[src/rtl/dr_scan_seq.sv]
// Sequencer for a chain of dual-rail multiplexed-scan flops. Every data phase is bracketed
// by all-zero spacer phases; host I/O is single-rail, chain I/O is dual-rail.
module dr_scan_seq #(
    parameter int unsigned CNT_W      = 8,
    parameter int unsigned SPACER_CYC = 1
) (
    input  logic             C,
    input  logic             R,
    input  logic             start,
    input  logic             mode,
    input  logic [CNT_W-1:0] len,
    input  logic             si_valid,
    input  logic             si_data,
    output logic             si_ready,
    output logic             so_valid,
    output logic             so_data,
    output logic             SE_1,
    output logic             SE_0,
    output logic             SD_1,
    output logic             SD_0,
    input  logic             SQ_1,
    input  logic             SQ_0,
    output logic             SP,
    output logic             busy,
    output logic             done,
    output logic             err
);

    localparam int unsigned    SpW    = (SPACER_CYC > 1) ? $clog2(SPACER_CYC) : 1;
    localparam logic [SpW-1:0] SpLast = SpW'(SPACER_CYC - 1);

    typedef enum logic [2:0] {
        StIdle,
        StWaitSi,
        StDataSh,
        StDataCap,
        StSpacer,
        StDone
    } state_e;

    state_e           state_q, state_d;
    logic             mode_q, mode_d;
    logic [CNT_W-1:0] len_q, len_d;
    logic [CNT_W-1:0] cnt_q, cnt_d, cnt_inc;
    logic [SpW-1:0]   sp_cnt_q, sp_cnt_d;
    logic             bit_q, bit_d;
    logic             so_valid_q, so_valid_d;
    logic             so_data_q, so_data_d;
    logic             err_q, err_d;
    logic             sp_q, sp_d;
    logic [1:0]       se_q, se_d;
    logic [1:0]       sd_q, sd_d;
    logic             si_ready_q, si_ready_d;
    logic             busy_q, busy_d;
    logic             done_q, done_d;

    always_comb begin
        state_d    = state_q;
        mode_d     = mode_q;
        len_d      = len_q;
        cnt_d      = cnt_q;
        sp_cnt_d   = sp_cnt_q;
        bit_d      = bit_q;
        so_valid_d = 1'b0;
        so_data_d  = 1'b0;
        err_d      = err_q;
        cnt_inc    = cnt_q + 1'b1;
        unique case (state_q)
            StIdle: begin
                if (start) begin
                    mode_d  = mode;
                    len_d   = len;
                    cnt_d   = '0;
                    err_d   = 1'b0;
                    state_d = mode ? StDataCap : ((len == '0) ? StDone : StWaitSi);
                end
            end
            StWaitSi: begin
                if (si_valid && si_ready_q) begin
                    bit_d   = si_data;
                    state_d = StDataSh;
                end
            end
            StDataSh: begin
                so_valid_d = 1'b1;
                // Both-low or both-high on the tail is not a codeword
                unique case ({SQ_1, SQ_0})
                    2'b10:   so_data_d = 1'b1;
                    2'b01:   so_data_d = 1'b0;
                    default: err_d     = 1'b1;
                endcase
                state_d = StSpacer;
            end
            StDataCap: state_d = StSpacer;
            StSpacer: begin
                if (sp_cnt_q == SpLast) begin
                    sp_cnt_d = '0;
                    if (mode_q) begin
                        state_d = StDone;
                    end else begin
                        cnt_d   = cnt_inc;
                        state_d = (cnt_inc == len_q) ? StDone : StWaitSi;
                    end
                end else begin
                    sp_cnt_d = sp_cnt_q + 1'b1;
                end
            end
            StDone:  state_d = StIdle;
            default: state_d = StIdle;
        endcase
    end

    // Outputs are decoded from the next state so they come straight out of flops
    always_comb begin
        sp_d       = 1'b1;
        se_d       = 2'b00;
        sd_d       = 2'b00;
        si_ready_d = 1'b0;
        busy_d     = (state_d != StIdle);
        done_d     = (state_d == StDone);
        unique case (state_d)
            StWaitSi: si_ready_d = 1'b1;
            StDataSh: begin
                sp_d = 1'b0;
                se_d = 2'b10;
                sd_d = bit_d ? 2'b10 : 2'b01;
            end
            StDataCap: begin
                sp_d = 1'b0;
                se_d = 2'b01;
            end
            default: ;
        endcase
    end

    always_ff @(posedge C or posedge R) begin
        if (R) begin
            state_q    <= StIdle;
            mode_q     <= 1'b0;
            len_q      <= '0;
            cnt_q      <= '0;
            sp_cnt_q   <= '0;
            bit_q      <= 1'b0;
            so_valid_q <= 1'b0;
            so_data_q  <= 1'b0;
            err_q      <= 1'b0;
            sp_q       <= 1'b1;
            se_q       <= 2'b00;
            sd_q       <= 2'b00;
            si_ready_q <= 1'b0;
            busy_q     <= 1'b0;
            done_q     <= 1'b0;
        end else begin
            state_q    <= state_d;
            mode_q     <= mode_d;
            len_q      <= len_d;
            cnt_q      <= cnt_d;
            sp_cnt_q   <= sp_cnt_d;
            bit_q      <= bit_d;
            so_valid_q <= so_valid_d;
            so_data_q  <= so_data_d;
            err_q      <= err_d;
            sp_q       <= sp_d;
            se_q       <= se_d;
            sd_q       <= sd_d;
            si_ready_q <= si_ready_d;
            busy_q     <= busy_d;
            done_q     <= done_d;
        end
    end

    assign SP       = sp_q;
    assign SE_1     = se_q[1];
    assign SE_0     = se_q[0];
    assign SD_1     = sd_q[1];
    assign SD_0     = sd_q[0];
    assign si_ready = si_ready_q;
    assign so_valid = so_valid_q;
    assign so_data  = so_data_q;
    assign busy     = busy_q;
    assign done     = done_q;
    assign err      = err_q;

endmodule

[config.mk]
export PLATFORM = asap7
export DESIGN_NAME = dr_scan_seq
export DESIGN_NICKNAME = d
export VERILOG_FILES = /design/src/rtl/dr_scan_seq.sv
export SDC_FILE = /design/constraint.sdc
export NUM_CORES = 1
export LEC_CHECK = 0
export BUFFER_PORTS_ARGS = -buffer_cell BUFx2_ASAP7_75t_R
export CAP_MARGIN = 10
export CORE_MARGIN = 0.75
export CORE_UTILIZATION = 57
export CORNER = TC
export DETAILED_ROUTE_END_ITERATION = 10
export GPL_ROUTABILITY_DRIVEN = 0
export PLACE_DENSITY = 0.88
export SETUP_SLACK_MARGIN = 30.0
export SLEW_MARGIN = 10
export SYNTH_ARGS = -nofsm -noshare
export SYNTH_HDL_FRONTEND = slang
export SYNTH_SLANG_ARGS = --single-unit
[constraint.sdc]
# times in ps, capacitances in fF
create_clock -name C -period 388 [get_ports C]
set_input_delay 116.4 -clock C [delete_from_list [all_inputs] [get_ports C]]
set_output_delay 116.4 -clock C [all_outputs]
set_load 1 [all_outputs]
==> run metrics <==
Core ar. 40.24 um2; row count 23; Final ANT Viol Nets 0; syn avg cell area 0.1462 um2; WL M2 144 um; CP Capture Type register; crit path launch type register; fmax 3117 MHz; clock tree buffer depth 2; vias 1614; Least-Margin Pin Slew 125.2 ps; post-route insts no fill 269; io pins 27; DR WL M4 42 um; post-CTS sizing 0; Seq cells post-synth 31; vias in the first global route 1533; Final Hold Fails 0; WP buf/inv 2; H-tree Lvls 2; DPL Wire Length 301.1 um; Clock Skew 4.765 ps; Worst path slowest cell DFFASRHQNx1; Synth Cell Area 23.98 um2; crit-path leading delay family simple AND/OR/NAND/NOR gates; unrepaired setup endpoints after global routing false; top cell type's share of synthesized area 49.00%; status completed; M3 wire len 185 um; fill cell count 211; Post-CTS Setup Bufs 0; Hold Path Class reg -> reg; crit path max fanout 10; # DRC 0; Pins Over Slew Limit 0; Layout Nets 238; Initial Util 59.60%; Area after DPL 28.08 um2; Via density 6.000; Die Span Y 7.986 um; Seq/Total Area, Yosys 49.00%; setup_tns 0 ps; final instance area 28.90 um2; CTS tree built; WP depth 6; top cell type by total area after synthesis DFFASRHQNx1; r2r endpoint cnt_q[2]; top-count cell post-synth DFFASRHQNx1; Req. time, crit path 434 ps; most frequent CP cell INVx1; Final Setup Violations 0; clock sink count 31; worst r2r src state_q[2]; largest net degree at the start of global routing 20; clock-pin slew on the worst setup and hold paths 32 ps; Final Cycle Share 82.68%; P&R area growth vs syn 20.49%; Hold-fix buffers, CTS 0; Setup CP Type reg -> reg; setup ws final 67.22 ps; Overall Global Routing Usage 8.014%; Power Density 12630 mW/mm2; WL/cell 1.435 um; pre-CTS setup slack 70.38 ps; number of port buffers 26; number of buffers created by CTS 5; crit path DAT 367 ps; detailed-router iteration count before antenna repair 2; total leakage power 18.84 nW; Async S/R FF share, synth 100.0%; crit path from state_q[2]; Top FF cell, synth DFFASRHQNx1; # diodes 0; Post-synth top cells DFFASRHQNx1, INVx1, OA21x2; Detailed Route WL 386 um; Cell variety after synth 30; Clock Latency Late Sink 51 ps; placed insts 261; initial DRC count 38; Worst VDD drop 3.484 mV; first-pass GRT wire length 669 um; cells taking the most area after synthesis DFFASRHQNx1, OA21x2, INVx1; reg2reg path depth 6; max incr delay on CP 87 ps; clk root buf BUFx2; Cells after Synth 164; synth warn 1; Slew HR 60.87%; worst path cell trace INVx1 > AND4x1 > INVx1 > AND2x2 > AO21x1 > OA21x2; min Tclk post-route 320.8 ps; Worst Setup EP cnt_q[2]; total grt overflow 0; reg2reg setup slack 67 ps; Die X 7.986 um; fraction of layout cells with a size suffix above 1 34.98%; die area 63.78 um2; # Max-Cap Violations 0; final core occ 71.81%
## kinds of logic after synthesis
group           count (synthesis)  synth area share, %
buf+inv                        34                7.356
simple gates                   49                19.27
compound gates                 40                18.05
flops                          31                49.00
xor+xnor                        9                6.140
other cells                     1               0.1824
## final cells by class
| type | count | area [um2] | area share [%] |
|---|---|---|---|
| Clock inverter | 1 | 0.07290 | 0.2523 |
| Multi-Input combinational cell | 98 | 10.42 | 36.07 |
| Inverter | 28 | 1.225 | 4.238 |
| Timing Repair Buffer | 27 | 1.983 | 6.862 |
| Tie cell | 31 | 1.356 | 4.692 |
| Tap cell | 46 | 1.341 | 4.642 |
| Sequential cell | 31 | 11.75 | 40.67 |
| Clock buffer | 7 | 0.7436 | 2.573 |
## worst register-to-register path: cells and delay by family, from the launching register on
family	cells	stage delay, ps
simple gates	2	108
buf+inv	2	72
compound gates	2	50
flops	1	87
## routing by layer
layer | track usage [%] | vias up | share of wire, %
M5 | 2.941 | 0 | 3.4
M6 | 0 | 0 | 0
M3 | 15.08 | 105 | 48
M7 | 0 | - | 0
M1 | - | 624 | -
M2 | 18.62 | 867 | 37
M4 | 2.794 | 18 | 11
## power by group
| group | internal [mW] | switching (mW) | leakage (nW) | total (mW) |
|---|---|---|---|---|
| registers | 0.116 | 0.0258 | 5.05 | 0.142 |
| clock network | 0.0334 | 0.0326 | 0.964 | 0.0660 |
| logic | 0.0850 | 0.0720 | 12.8 | 0.157 |
| total | 0.234 | 0.130 | 18.8 | 0.365 |
## registers in the layout (all words and copies together), names as in the netlist
register  cells
cnt_q         8
len_q         8
state_q       3
sd_q          2
se_q          2
SP            1
busy          1
done          1
err           1
mode_q        1
si_ready      1
so_data       1
so_valid      1
## how the worst min path moves through the flow
stage                     startpoint  end  slack, ps  cells past startpoint
after floorplan                  err  err         70                      2
after CTS                        err  err         69                      2
after global placement           err  err         71                      2
after global routing             err  err         71                      2
after detailed placement         err  err         71                      2
final                            err  err         69                      2
## cell usage in the layout, fill, tap and decap left out, drive strengths merged, types with 4 or more instances in the layout
master     count
INV           29
AND2           8
AO21           9
OR4            5
XNOR2          6
DFFASRHQN     31
NAND2         12
BUF           34
TIEHI         31
NOR2           4
AND3           7
OR3            4
OR2            4
OA21          17
## through the flow
step | hold WS (ps) | power (mW)
2_1_floorplan | 70.29 | 0.2825
3_3_place_gp | 70.62 | 0.2991
3_5_place_dp | 70.80 | 0.3013
4_1_cts | 69.40 | 0.3656
5_1_grt | 71.11 | 0.3781
6_report | 69.00 | 0.3649
(Power assumes the default switching activity.)
